**src/rtl/thor2025_pkg.sv**
```systemverilog
// Shared Thor2025 types: architectural/physical register tag widths and default counts.
package thor2025_pkg;
    localparam int AREG_DEF = 32;
    localparam int PREG_DEF = 48;

    typedef logic [4:0] aregno_t;
    typedef logic [5:0] pregno_t;
endpackage

```
**src/rtl/thor2025_rat_bypass.sv**
```systemverilog
// Combinational intra-group bypass: overrides map lookups with the pd of the youngest
// older valid slot writing the same architectural register; r0 always reads tag 0.
module thor2025_rat_bypass
    import thor2025_pkg::*;
#(
    parameter int NSLOT = 3
) (
    input  logic [NSLOT-1:0]    rn_v,
    input  logic [NSLOT-1:0]    rd_v,
    input  aregno_t [NSLOT-1:0] rs1,
    input  aregno_t [NSLOT-1:0] rs2,
    input  aregno_t [NSLOT-1:0] rd,
    input  pregno_t [NSLOT-1:0] pd,
    input  pregno_t [NSLOT-1:0] map_s1,
    input  pregno_t [NSLOT-1:0] map_s2,
    input  pregno_t [NSLOT-1:0] map_d,
    output pregno_t [NSLOT-1:0] ps1,
    output pregno_t [NSLOT-1:0] ps2,
    output pregno_t [NSLOT-1:0] pd_old
);

    always_comb begin
        ps1    = '0;
        ps2    = '0;
        pd_old = '0;
        for (int i = 0; i < NSLOT; i++) begin
            if (rn_v[i]) begin
                ps1[i]    = (rs1[i] == '0) ? '0 : map_s1[i];
                ps2[i]    = (rs2[i] == '0) ? '0 : map_s2[i];
                pd_old[i] = (rd_v[i] && rd[i] != '0) ? map_d[i] : '0;
                // Ascending scan so the youngest older writer wins.
                for (int j = 0; j < i; j++) begin
                    if (rn_v[j] && rd_v[j] && rd[j] != '0) begin
                        if (rd[j] == rs1[i])            ps1[i]    = pd[j];
                        if (rd[j] == rs2[i])            ps2[i]    = pd[j];
                        if (rd_v[i] && rd[j] == rd[i])  pd_old[i] = pd[j];
                    end
                end
            end
        end
    end

endmodule

```
**src/rtl/thor2025_rat.sv**
```systemverilog
// Register alias table: renames NSLOT instructions per cycle with registered outputs.
// Optional single map checkpoint enabled by defining THOR2025_RAT_CKPT_EN.
module thor2025_rat
    import thor2025_pkg::*;
#(
    parameter int NSLOT = 3,
    parameter int AREG  = AREG_DEF,
    parameter int PREG  = PREG_DEF
) (
    input  logic                clk,
    input  logic                rst_n,
    input  logic                stall,
    input  logic [NSLOT-1:0]    rn_v,
    input  aregno_t [NSLOT-1:0] rs1,
    input  aregno_t [NSLOT-1:0] rs2,
    input  aregno_t [NSLOT-1:0] rd,
    input  logic [NSLOT-1:0]    rd_v,
    input  pregno_t [NSLOT-1:0] pd,
    input  logic                ckpt_save,
    input  logic                ckpt_restore,
    output logic [NSLOT-1:0]    out_v,
    output pregno_t [NSLOT-1:0] ps1,
    output pregno_t [NSLOT-1:0] ps2,
    output pregno_t [NSLOT-1:0] pd_out,
    output pregno_t [NSLOT-1:0] pd_old
);

    pregno_t map_q   [AREG];
    pregno_t map_nxt [AREG];

    pregno_t [NSLOT-1:0] map_s1, map_s2, map_d;
    pregno_t [NSLOT-1:0] byp_ps1, byp_ps2, byp_pd_old, pd_gated;
    logic                restore;

    always_comb begin
        map_s1   = '0;
        map_s2   = '0;
        map_d    = '0;
        pd_gated = '0;
        for (int i = 0; i < NSLOT; i++) begin
            map_s1[i]   = map_q[rs1[i]];
            map_s2[i]   = map_q[rs2[i]];
            map_d[i]    = map_q[rd[i]];
            pd_gated[i] = rn_v[i] ? pd[i] : '0;
        end
    end

    thor2025_rat_bypass #(.NSLOT(NSLOT)) u_bypass (
        .rn_v   (rn_v),
        .rd_v   (rd_v),
        .rs1    (rs1),
        .rs2    (rs2),
        .rd     (rd),
        .pd     (pd),
        .map_s1 (map_s1),
        .map_s2 (map_s2),
        .map_d  (map_d),
        .ps1    (byp_ps1),
        .ps2    (byp_ps2),
        .pd_old (byp_pd_old)
    );

    // Youngest writer of a given rd is applied last and therefore wins.
    always_comb begin
        map_nxt = map_q;
        for (int j = 0; j < NSLOT; j++) begin
            if (rn_v[j] && rd_v[j] && rd[j] != '0)
                map_nxt[rd[j]] = pd[j];
        end
    end

`ifdef THOR2025_RAT_CKPT_EN
    pregno_t ckpt_q [AREG];

    assign restore = ckpt_restore;

    always_ff @(posedge clk or negedge rst_n) begin
        if (!rst_n) begin
            for (int i = 0; i < AREG; i++)
                ckpt_q[i] <= (i < PREG) ? pregno_t'(i) : '0;
        end else if (ckpt_save && !ckpt_restore && !stall) begin
            ckpt_q <= map_nxt;
        end
    end
`else
    logic ckpt_unused;

    assign restore     = 1'b0;
    assign ckpt_unused = ckpt_save | ckpt_restore;
`endif

    always_ff @(posedge clk or negedge rst_n) begin
        if (!rst_n) begin
            for (int i = 0; i < AREG; i++)
                map_q[i] <= (i < PREG) ? pregno_t'(i) : '0;
        end else if (restore) begin
`ifdef THOR2025_RAT_CKPT_EN
            map_q <= ckpt_q;
`endif
        end else if (!stall) begin
            map_q <= map_nxt;
        end
    end

    // Output stage p1: renamed group registered one cycle after presentation.
    logic [NSLOT-1:0]    vld_p1;
    pregno_t [NSLOT-1:0] ps1_p1, ps2_p1, pd_p1, pd_old_p1;

    always_ff @(posedge clk or negedge rst_n) begin
        if (!rst_n) begin
            vld_p1    <= '0;
            ps1_p1    <= '0;
            ps2_p1    <= '0;
            pd_p1     <= '0;
            pd_old_p1 <= '0;
        end else if (restore) begin
            vld_p1    <= '0;
            ps1_p1    <= '0;
            ps2_p1    <= '0;
            pd_p1     <= '0;
            pd_old_p1 <= '0;
        end else if (!stall) begin
            vld_p1    <= rn_v;
            ps1_p1    <= byp_ps1;
            ps2_p1    <= byp_ps2;
            pd_p1     <= pd_gated;
            pd_old_p1 <= byp_pd_old;
        end
    end

    assign out_v  = vld_p1;
    assign ps1    = ps1_p1;
    assign ps2    = ps2_p1;
    assign pd_out = pd_p1;
    assign pd_old = pd_old_p1;

endmodule

```
**config.mk**
```make
export PLATFORM = ihp-sg13g2
export DESIGN_NAME = thor2025_rat
export DESIGN_NICKNAME = d
export VERILOG_FILES = /design/src/rtl/thor2025_pkg.sv /design/src/rtl/thor2025_rat_bypass.sv /design/src/rtl/thor2025_rat.sv
export SDC_FILE = /design/constraint.sdc
export NUM_CORES = 1
export LEC_CHECK = 0
export BUFFER_PORTS_ARGS = -buffer_cell sg13g2_buf_4
export CELL_PAD_IN_SITES_DETAIL_PLACEMENT = 0
export CELL_PAD_IN_SITES_GLOBAL_PLACEMENT = 1
export CORE_MARGIN = 25
export CORE_UTILIZATION = 57
export CTS_CLUSTER_DIAMETER = 200
export DETAILED_ROUTE_END_ITERATION = 10
export PLACE_DENSITY = 0.95
export SLEW_MARGIN = 10
export SYNTH_ARGS = -nofsm -noshare
export SYNTH_HDL_FRONTEND = slang
export SYNTH_SLANG_ARGS = --single-unit
```
**constraint.sdc**
```tcl
create_clock -name clk -period 2.57 [get_ports clk]
set_input_delay 0.514 -clock clk [delete_from_list [all_inputs] [get_ports clk]]
set_output_delay 0.514 -clock clk [all_outputs]
set_load 0.05 [all_outputs]
```
**Word-level counts from Yosys, hierarchy flattened**

Cells that the tools add are included.

- Bits in registers: 267
- Word-level logic and storage cells: 177
- Output and inout bits: 75
- Bits in read-only memories: 0
- Input port bits: 74
- Latch bits: 0
- Bits in writable memories: 0
- Memories kept: 0

- Bitwise operators: 9
- Shifts and indexed selects: 0
- Muxes and demuxes: 78
- Divide/modulo/power cells: 0
- Equality and inequality tests: 9
- Add/subtract/negate cells: 0
- Multiply operators: 0
- Reductions and logical operators: 24
- $lt $le $gt $ge: 12

Operator list:

| cell | count |
|---|---|
| 192-bit bitwise mux | 3 |
| 192-bit two-way mux | 3 |
| 6-bit two-way mux | 60 |
| 6-bit binary-select mux with 5-bit select | 9 |
| 6-bit demux with 5-bit select | 3 |
| 6-bit greater-or-equal comparator, second input constant | 9 |
| 5-bit NOT with 6-bit output | 9 |
| 5-bit equality test | 9 |
| 5-bit zero test | 6 |
| 6-bit by 1-bit less-than comparator with 1-bit output, second input constant | 3 |
| 1-bit logical AND | 15 |
| 5-bit nonzero test | 3 |

**Longest topological paths before layout**

Gate-level depths: netlist of run 1.

- Depth after elaboration: 11
- Mapped depth: 12
- Depth with buffers taken out: 7

**Modules after synthesis**

Synthesis of run 1 repeated with hierarchy kept, for this count alone.

- Cells, all modules: 3422
- Area, all modules: 56393.6 um^2

By module, submodules not included:

| module | cells each | times used | area an instance (um^2) |
|---|---|---|---|
| thor2025_rat | 3158 | 1 | 53522.1 |
| thor2025_rat_bypass | 264 | 1 | 2871.5 |

**Least setup slack after synthesis of run 1**

OpenSTA, ideal clock, no wires.

- Path type: input -> register
- Start: input port rs1[0] (netlist bit)
- End: register ps1_p1, in the netlist ps1[2]
- Stages: 7
- Path buffers: 3
- Setup slack: 0.918 ns
- Library setup time: 0.121 ns
- Arrival: 1.532 ns
- Data required time: 2.449 ns
- Cell sequence: buf_2 > buf_4 > buf_2 > mux4_1 > mux4_1 > a22oi_1 > nand2_1

- Cells in the longest elaborated chain, start to end: 6
- Elaborated cells on any way between the ends: 7
- Those cells by class: mux (5); bitwise (1); reduce/logical (1)

RTL lines:

| element | line | RTL |
|---|---|---|
| from (decl) | thor2025_rat.sv:14 | `input aregno_t [NSLOT-1:0] rs1,` |
| 5-bit NOT with 6-bit output (implied by the code) | thor2025_rat.sv:41 | `map_s1[i] = map_q[rs1[i]];` |
| 6-bit binary-select mux with 5-bit select | thor2025_rat.sv:41 |  |
| 6-bit two-way mux (implied by the code) (2 in a row) | thor2025_rat.sv:41 |  |
| 6-bit two-way mux (*) | thor2025_rat_bypass.sv:28 | `ps1[i] = (rs1[i] == '0) ? '0 : map_s1[i];` |
| 6-bit two-way mux (*) | thor2025_rat_bypass.sv:27 | `if (rn_v[i]) begin` |
| to (signal assigned) | thor2025_rat.sv:124 | `ps1_p1 <= byp_ps1;` |
| to (decl) | thor2025_rat.sv:107 | `pregno_t [NSLOT-1:0] ps1_p1, ps2_p1, pd_p1, pd_old_p1;` |

Every way passes the cells marked *; elsewhere a longest branch is shown, timed or not. The select of a mux whose other input is x is not followed.
A chain may end at the register's enable or synchronous reset.

**Worst setup path in the final report of run 1**

- Start: input port rd[10] (netlist bit)
- End: register map_q[156] (netlist bit)

- Cells in the longest elaborated chain, start to end: 7
- Elaborated cells on any way between the ends: 10
- Those cells by class: order compare (2); mux (4); bitwise (1); reduce/logical (3)

RTL lines:

| element | line | RTL |
|---|---|---|
| from (decl) | thor2025_rat.sv:16 | `input aregno_t [NSLOT-1:0] rd,` |
| 5-bit NOT with 6-bit output (implied by the code) | thor2025_rat.sv:68 | `map_nxt[rd[j]] = pd[j];` |
| 6-bit greater-or-equal comparator (implied by the code) or 6-bit by 1-bit less-than comparator with 1-bit output (tied branches) | thor2025_rat.sv:68 |  |
| 1-bit logical AND (implied by the code) | thor2025_rat.sv:68 |  |
| 6-bit two-way mux (implied by the code) | thor2025_rat.sv:68 |  |
| 6-bit demux with 5-bit select | thor2025_rat.sv:68 |  |
| 192-bit bitwise mux | thor2025_rat.sv:68 |  |
| 192-bit two-way mux (*) | thor2025_rat.sv:67 | `if (rn_v[j] && rd_v[j] && rd[j] != '0)` |
| to (signal, indexed assignment) | thor2025_rat.sv:95 | `map_q[i] <= (i < PREG) ? pregno_t'(i) : '0;` |
| to (signal assigned) | thor2025_rat.sv:101 | `map_q <= map_nxt;` |
| to (decl) | thor2025_rat.sv:28 | `pregno_t map_q [AREG];` |

Every way passes the cells marked *; elsewhere a longest branch is shown, timed or not.

==> results of run 1 <==
through the flow:
step                setup slack, ns  hold WS, ns  cell area [sq um]  std cells
floorplan                    0.9178       0.3607              55990       3387
global placement             0.2130       0.2815              56050       3567
detailed placement           0.1443       0.2838              56050       3567
CTS                          0.4726       0.2941              58290       3617
global route                 0.3275       0.3120              58290       3617
finish                       0.3259       0.2920              58290       3617
layer usage:
metal   global-route usage, %  routed length (microns)  up-vias
Metal1                      -                        -    13505
Metal2                  38.86                    68960    15531
Metal3                  28.10                    81470     3872
Metal4                  7.260                    37710      492
Metal5                 0.8025                     5275        -
cell usage after synthesis, types with 61 or more instances:
cell type    n
nor3_1      95
buf_8       61
a221oi_1    82
buf_4      141
buf_2      153
nor2_1     177
dfrbpq_1   261
mux4_1     394
nand2_1    287
o21ai_1    368
a21oi_1    122
inv_1      140
buf_1      275
mux2_1     177
a22oi_1    265
power breakdown:
| part | internal [mW] | switching (mW) |
|---|---|---|
| Clock | 2.80 | 1.40 |
| Combinational | 2.00 | 2.70 |
| Sequential | 6.17 | 0.574 |
worst min-delay path by stage:
stage                          start  slack, ns    endpoint
final                      pd_old[3]       0.29   pd_old[3]
after global routing      pd_old[16]       0.31  pd_old[16]
after CTS                  pd_old[3]       0.29   pd_old[3]
after detailed placement      ps1[2]       0.28      ps1[2]
after global placement     pd_old[2]       0.28   pd_old[2]
after floorplan           map_q[141]       0.36  map_q[141]
kinds of logic after synthesis:
group	after synthesis	share of synthesized area, %
AO/OA/AOI/OAI	844	15.37
XOR/XNOR	45	1.167
buffers and inverters	781	14.25
flip-flops	261	22.84
multiplexers	571	32.56
AND/OR/NAND/NOR	885	13.82
sequential cells by signal (all words and copies together) (netlist names):
signal	count
map_q	186
out_v	3
pd_old	18
pd_out	18
ps1	18
ps2	18
critical path, delay by kind of cell:
kind	cells	cell delay (ns)
AND/OR/NAND/NOR	5	0.97
buffers and inverters	4	0.60
AO/OA/AOI/OAI	2	0.26
layout by cell type, fill, tap and decap left out, drive strengths merged, types with 37 or more instances in the layout:
cell	count
nand2	293
nor2b	63
a21oi	123
a22oi	265
nand2b	49
o21ai	368
mux2	177
nor2	209
nor3	118
mux4	394
inv	144
a221oi	82
dfrbpq	261
buf	867
nand3	37
cell type report:
class / count / share of cell area (%)
Multi-Input combinational cell: 2345 / 60.42
Sequential cell: 261 / 21.93
Timing Repair Buffer: 817 / 12.44
Clock buffer: 50 / 3.853
Inverter: 144 / 1.357
==> summary.md, run 1 <==
| Metric | Value |
|---|---|
| Worst r2r path cells | `7` |
| Worst-path clk slew | `0.02 ns` |
| Sequential Area | `12790 sq um` |
| Total track usage | `18.33%` |
| Max Cap Viol | `0` |
| Core area | `97010 sq um` |
| Worst EP arrival | `2.34 ns` |
| FP Rows | `82` |
| Critical-path top delay cell | `nor2_1` |
| DP HPWL | `157.0 mm` |
| Total Die Area | `132100 sq um` |
| Initial antenna violation count | `0` |
| Postcts setup bufs | `0` |
| Ports | `149` |
| Die width | `363.4 microns` |
| Avg Inst Size Synth | `16.53 sq um` |
| Buffer levels on the longest clock path | `3` |
| Share of cells above drive strength 1 | `9.842%` |
| CTS Root Cell | `buf_16` |
| Flop-to-flop setup slack | `0.55 ns` |
| Number of antenna diodes | `0` |
| Routed len/inst | `53.47 microns` |
| Synth Warn # | `1` |
| CTS tree | `done` |
| Critical Path Start | `rd[10]` |
| Post-cts resize count | `0` |
| Die H | `363.4 microns` |
| Fin crit share | `87.32%` |
| Fin util | `60.09%` |
| Synth Cell Area | `55990 sq um` |
| Sequential-to-total area share from yosys stat | `22.84%` |
| Setup repair after global routing missed its margin | `false` |
| Min-delay worst type | `reg -> reg` |
| Worst endpoint required time | `2.67 ns` |
| Global placement routability congestion | `0.7278` |
| Final setup violation count | `0` |
| Synth area leader | `mux4_1` |
| Crit-path max FO | `8` |
| Grt ovf | `0` |
| Vias in the first global route | `30696` |
| Total power | `15.64 mW` |
| Final Max Slew Viols | `0` |
| 1st-iter DRT viols | `5157` |
| Pwr dens | `268.2 nW/um^2` |
| Fillers | `4757` |
| DRT antenna net count | `0` |
| Most used flip-flop cell after synthesis | `dfrbpq_1` |
| Port bufs | `146` |
| # clock sinks | `261` |
| Area grow syn2layout | `4.126%` |
| Crit path cell chain | `buf_4 -> buf_1 -> nor2b_2 -> nand3_1 -> buf_4 -> buf_1 -> nor2_2 -> nor3_1 -> nor2_1 -> o21ai_1 -> o21ai_1` |
| Total number of vias | `33400` |
| Clock buffer count from CTS | `42` |
| Final TNS setup | `0 ns` |
| Total Routed Length | `193.4 mm` |
| Cells after synthesis | `3387` |
| Worst Setup End Kind | `flop` |
| Pins over their fanout limit | `0` |
| Post-CTS Hold Buffers | `0` |
| Outcome | `finished clean` |
| Top post-synthesis cells by area | `mux4_1 27%, dfrbpq_1 23%, o21ai_1 6.0%` |
| Crit path to | `map_q[156]` |
| Worst-Skew Late Latency | `0.29 ns` |
| Worst slew pin tran | `0.5459 ns` |
| First-pass GRT wire length | `268.9 mm` |
| Well Taps | `0` |
| Nets | `3685` |
| Post-synth top area share | `26.82%` |
| Initial Utilization | `57.71%` |
| Yosys cell types | `39` |
| Hold Violations, Final | `0` |
| DRC | `0` |
| Hold Crit Depth | `2` |
| Reg2reg start | `map_q[156]` |
| #FFs+latches synth | `261` |
| Startpoint Class | `input port` |
| Post-Syn Nets | `3461` |
| DRT Pass-1 Iters | `5` |
| Number of H-tree levels | `3` |
| Leakage | `2824 nW` |
| Multi-input gate area | `35220 sq um` |
| Slew margin rel. | `78.23%` |
| Fin crit period | `2.244 ns` |
| Pin count of the biggest net entering global routing | `9` |
| Reg2Reg Capture Point | `pd_old[12]` |
| Clock Skew | `0.01007 ns` |
| CP Class | `in -> reg` |
| Via density | `9.234` |
| Peak VDD IR | `4805 uV` |
| Worst path max stage delay | `0.34 ns` |
| Max frequency | `445.6 MHz` |
Power figures use the tool's default switching activity.
==> inputs of run 2 (changes only) <==
SYNTH_HIERARCHICAL = 1   (was default)
==> summary.md, run 2 <==
| Metric | Value |
|---|---|
| Post-place setup slack | `0.2820 ns (was 0.1443 ns)` |
| Most used flip-flop cell after synthesis | `dfrbpq_1 (unchanged)` |
| Hold WS | `0.2866 ns (was 0.2920 ns)` |
| Share of cells above drive strength 1 | `9.306% (was 9.842%)` |
| Total Routed Length | `193.8 mm (was 193.4 mm)` |
| Yosys cell types | `40 (was 39)` |
| Top post-synthesis cells by count | `403 x mux4_1, 326 x buf_1, 291 x o21ai_1 (was 394 x mux4_1, 368 x o21ai_1, 287 x nand2_1)` |
| Outcome | `finished clean (unchanged)` |
| Setup repair after global routing missed its margin | `false (unchanged)` |
| Clock share of power | `26.2% (was 26.9%)` |
| Int Power | `11.07 mW (was 10.96 mW)` |
| CTS Root Cell | `buf_16 (unchanged)` |
| Hold Violations, Final | `0 (unchanged)` |
| Port bufs | `146 (unchanged)` |
| Total Die Area | `132900 sq um (was 132100 sq um)` |
| Largest register FFs | `186 (unchanged)` |
| Final setup violation count | `0 (unchanged)` |
| Peak VDD IR | `12160 uV (was 4805 uV)` |
| Clock Skew | `0.01980 ns (was 0.01007 ns)` |
| Worst endpoint required time | `2.69 ns (was 2.67 ns)` |
| Comb power frac | `31.0% (was 30.0%)` |
| DRT Pass-1 Iters | `5 (unchanged)` |
| Core area | `97300 sq um (was 97010 sq um)` |
| Pwr dens | `268.9 nW/um^2 (was 268.2 nW/um^2)` |
| 1st-iter DRT viols | `5420 (was 5157)` |
| Final Max Slew Viols | `0 (unchanged)` |
| Final TNS setup | `0 ns (unchanged)` |
| Number of H-tree levels | `3 (unchanged)` |
| DRT Metal2 WL | `68.22 mm (was 68.96 mm)` |
| Startpoint Class | `input port (unchanged)` |
| Postcts setup bufs | `0 (unchanged)` |
| DRC | `0 (unchanged)` |
| Commonest non-fill, non-tap cell in the layout | `buf_1 (unchanged)` |
| Initial Utilization | `57.96% (was 57.71%)` |
| Ports | `149 (unchanged)` |
| Metal4 routed WL | `37.47 mm (was 37.71 mm)` |
| Synth Warn # | `4 (was 1)` |
| Crit-path max FO | `8 (unchanged)` |
| Initial antenna violation count | `0 (unchanged)` |
| Number of antenna diodes | `0 (unchanged)` |
| Leakage | `2788 nW (was 2824 nW)` |
| # clock sinks | `261 (unchanged)` |
| Commonest non-fill, non-tap cells in the layout | `592 x buf_1, 403 x mux4_1, 291 x o21ai_1 (was 595 x buf_1, 394 x mux4_1, 368 x o21ai_1)` |
| Metal3 WL | `81.83 mm (was 81.47 mm)` |
| Avg Inst Size Synth | `16.48 sq um (was 16.53 sq um)` |
| Pins over their fanout limit | `0 (unchanged)` |
| Die H | `364.6 microns (was 363.4 microns)` |
| Top post-synthesis cells by area | `mux4_1 27%, dfrbpq_1 23%, mux2_1 6.2% (was mux4_1 27%, dfrbpq_1 23%, o21ai_1 6.0%)` |
| Routed len/inst | `53.21 microns (was 53.47 microns)` |
| Via density | `9.291 (was 9.234)` |
| First-pass GRT wire length | `269.9 mm (was 268.9 mm)` |
| Well Taps | `0 (unchanged)` |
| Synth Cell Area | `56400 sq um (was 55990 sq um)` |
| Clock buffer count from CTS | `42 (unchanged)` |
| Placed cell areas | `57130 sq um (was 56050 sq um)` |
| Buffer levels on the longest clock path | `3 (unchanged)` |
| Worst-path clk slew | `0.03 ns (was 0.02 ns)` |
| Worst Slack Setup Final | `0.4611 ns (was 0.3259 ns)` |
| Max frequency | `474.2 MHz (was 445.6 MHz)` |
| Max Cap Viol | `0 (unchanged)` |
| Fin crit share | `82.06% (was 87.32%)` |
| Buffer and inverter count on the worst path | `2 (was 4)` |
| Sequential share of power | `42.7% (was 43.1%)` |
| Area grow syn2layout | `5.286% (was 4.126%)` |
| Synth area leader | `mux4_1 (unchanged)` |
| Worst path max stage delay | `0.45 ns (was 0.34 ns)` |
| Total power | `15.97 mW (was 15.64 mW)` |
| Global placement routability congestion | `0.7378 (was 0.7278)` |
| Post-Syn Nets | `3496 (was 3461)` |
| CP dominant cell by count | `o21ai_1` |
| Top-count cell post-synth | `mux4_1 (unchanged)` |
| Grt ovf | `0 (unchanged)` |
| Worst-Skew Late Latency | `0.30 ns (was 0.29 ns)` |
| Pin count of the biggest net entering global routing | `9 (unchanged)` |
| DRT antenna net count | `0 (unchanged)` |
| Worst slew pin tran | `0.4736 ns (was 0.5459 ns)` |
| Design Area, Final | `59380 sq um (was 58290 sq um)` |
| CP Class | `in -> reg (unchanged)` |
| Die width | `364.6 microns (was 363.4 microns)` |
| FP Rows | `82 (unchanged)` |
| Worst EP arrival | `2.23 ns (was 2.34 ns)` |
| Nets | `3711 (was 3685)` |
| #FFs+latches synth | `261 (unchanged)` |
| Psw | `4.892 mW (was 4.668 mW)` |
| Crit path cell chain | `buf_4 -> buf_1 -> nand2b_1 -> nor4_2 -> nor2b_1 -> a221oi_1 -> o21ai_1 -> o21ai_1 (was buf_4 -> buf_1 -> nor2b_2 -> nand3_1 -> buf_4 -> buf_1 -> nor2_2 -> nor3_1 -> nor2_1 -> o21ai_1 -> o21ai_1)` |
| Sequential-to-total area share from yosys stat | `22.67% (was 22.84%)` |
| Total track usage | `18.25% (was 18.33%)` |
| Post-cts resize count | `0 (unchanged)` |
| Largest Register | `map_q (unchanged)` |
| Post-CTS Hold Buffers | `0 (unchanged)` |
| Critical-path top delay cell | `nor4_2 (was nor2_1)` |
| Vias in the first global route | `30667 (was 30696)` |
| CTS tree | `done (unchanged)` |
| Flop-to-flop setup slack | `0.72 ns (was 0.55 ns)` |
| Total number of vias | `33847 (was 33400)` |
| Worst Setup End Kind | `flop (unchanged)` |
| Slew margin rel. | `81.11% (was 78.23%)` |
| Sw Share | `30.63% (was 29.86%)` |
| CP delay by family, top | `simple AND/OR/NAND/NOR gates (unchanged)` |
| Post-synth top area share | `27.23% (was 26.82%)` |
| Min-delay worst type | `reg -> reg (unchanged)` |
| Fillers | `4741 (was 4757)` |
| Cells after synthesis | `3422 (was 3387)` |
| Fin crit period | `2.109 ns (was 2.244 ns)` |
| DP HPWL | `158.3 mm (was 157.0 mm)` |
-- run 2: layout make-up --
cell class | instances | area, sq um | area share [%]
Multi-Input combinational cell | 2339 | 36150 | 60.88
Sequential cell | 261 | 12790 | 21.53
Timing Repair Buffer | 810 | 7192 | 12.11
Clock buffer | 50 | 2246 | 3.783
Inverter | 183 | 1003 | 1.690
-- run 2: cells by family (layout without fill, tap and decap cells) --
family / count (synthesis) / after routing / share of synthesized area (%)
flops: 261 / 261 / 22.67
simple gates: 839 / 839 / 13.42
xor+xnor: 44 / 44 / 1.133
compound gates: 861 / 861 / 16.14
mux: 595 / 595 / 33.41
buf+inv: 822 / 1043 / 13.23
-- run 2: worst min-delay path, cell delays in order (launching register included) --
cell and delay, ns:
dfrbpq_1 0.17, nand2_1 0.04, o21ai_1 0.04
-- run 2: final timing paths --
check | end | from | depth (start not counted)
setup / recovery | map_q[84] | rd[5] | 8
hold / removal | map_q[24] | map_q[24] | 2
setup reg to reg | pd_old[0] | map_q[108] | 9
hold reg to reg | map_q[24] | map_q[24] | 2
max in group asynchronous | map_q[29] | rst_n | 4
min in group asynchronous | map_q[149] | rst_n | 2
-- run 2: routing by layer --
metal / part of all wire (%) / track usage (%)
Metal5: 3.3 / 1.065
Metal4: 19 / 6.492
Metal3: 42 / 28.59
Metal2: 35 / 38.31
-- run 2: power groups by stage --
| stage | Clock [mW] | Sequential [mW] | Combinational (mW) |
|---|---|---|---|
| after detailed placement | 0 | 6.80 | 4.68 |
| after global routing | 4.32 | 6.82 | 5.04 |
| after floorplan | 0 | 6.44 | 3.25 |
| final | 4.19 | 6.82 | 4.96 |
| after CTS | 4.15 | 6.76 | 4.72 |
| after global placement | 0 | 6.77 | 4.54 |
-- run 2: metrics by stage --
stage	utilization, %	cells
after floorplan	-	3422
after global placement	58.72	3593
after detailed placement	58.72	3593
after CTS	61.03	3643
after global routing	61.03	3643
final	61.03	3643
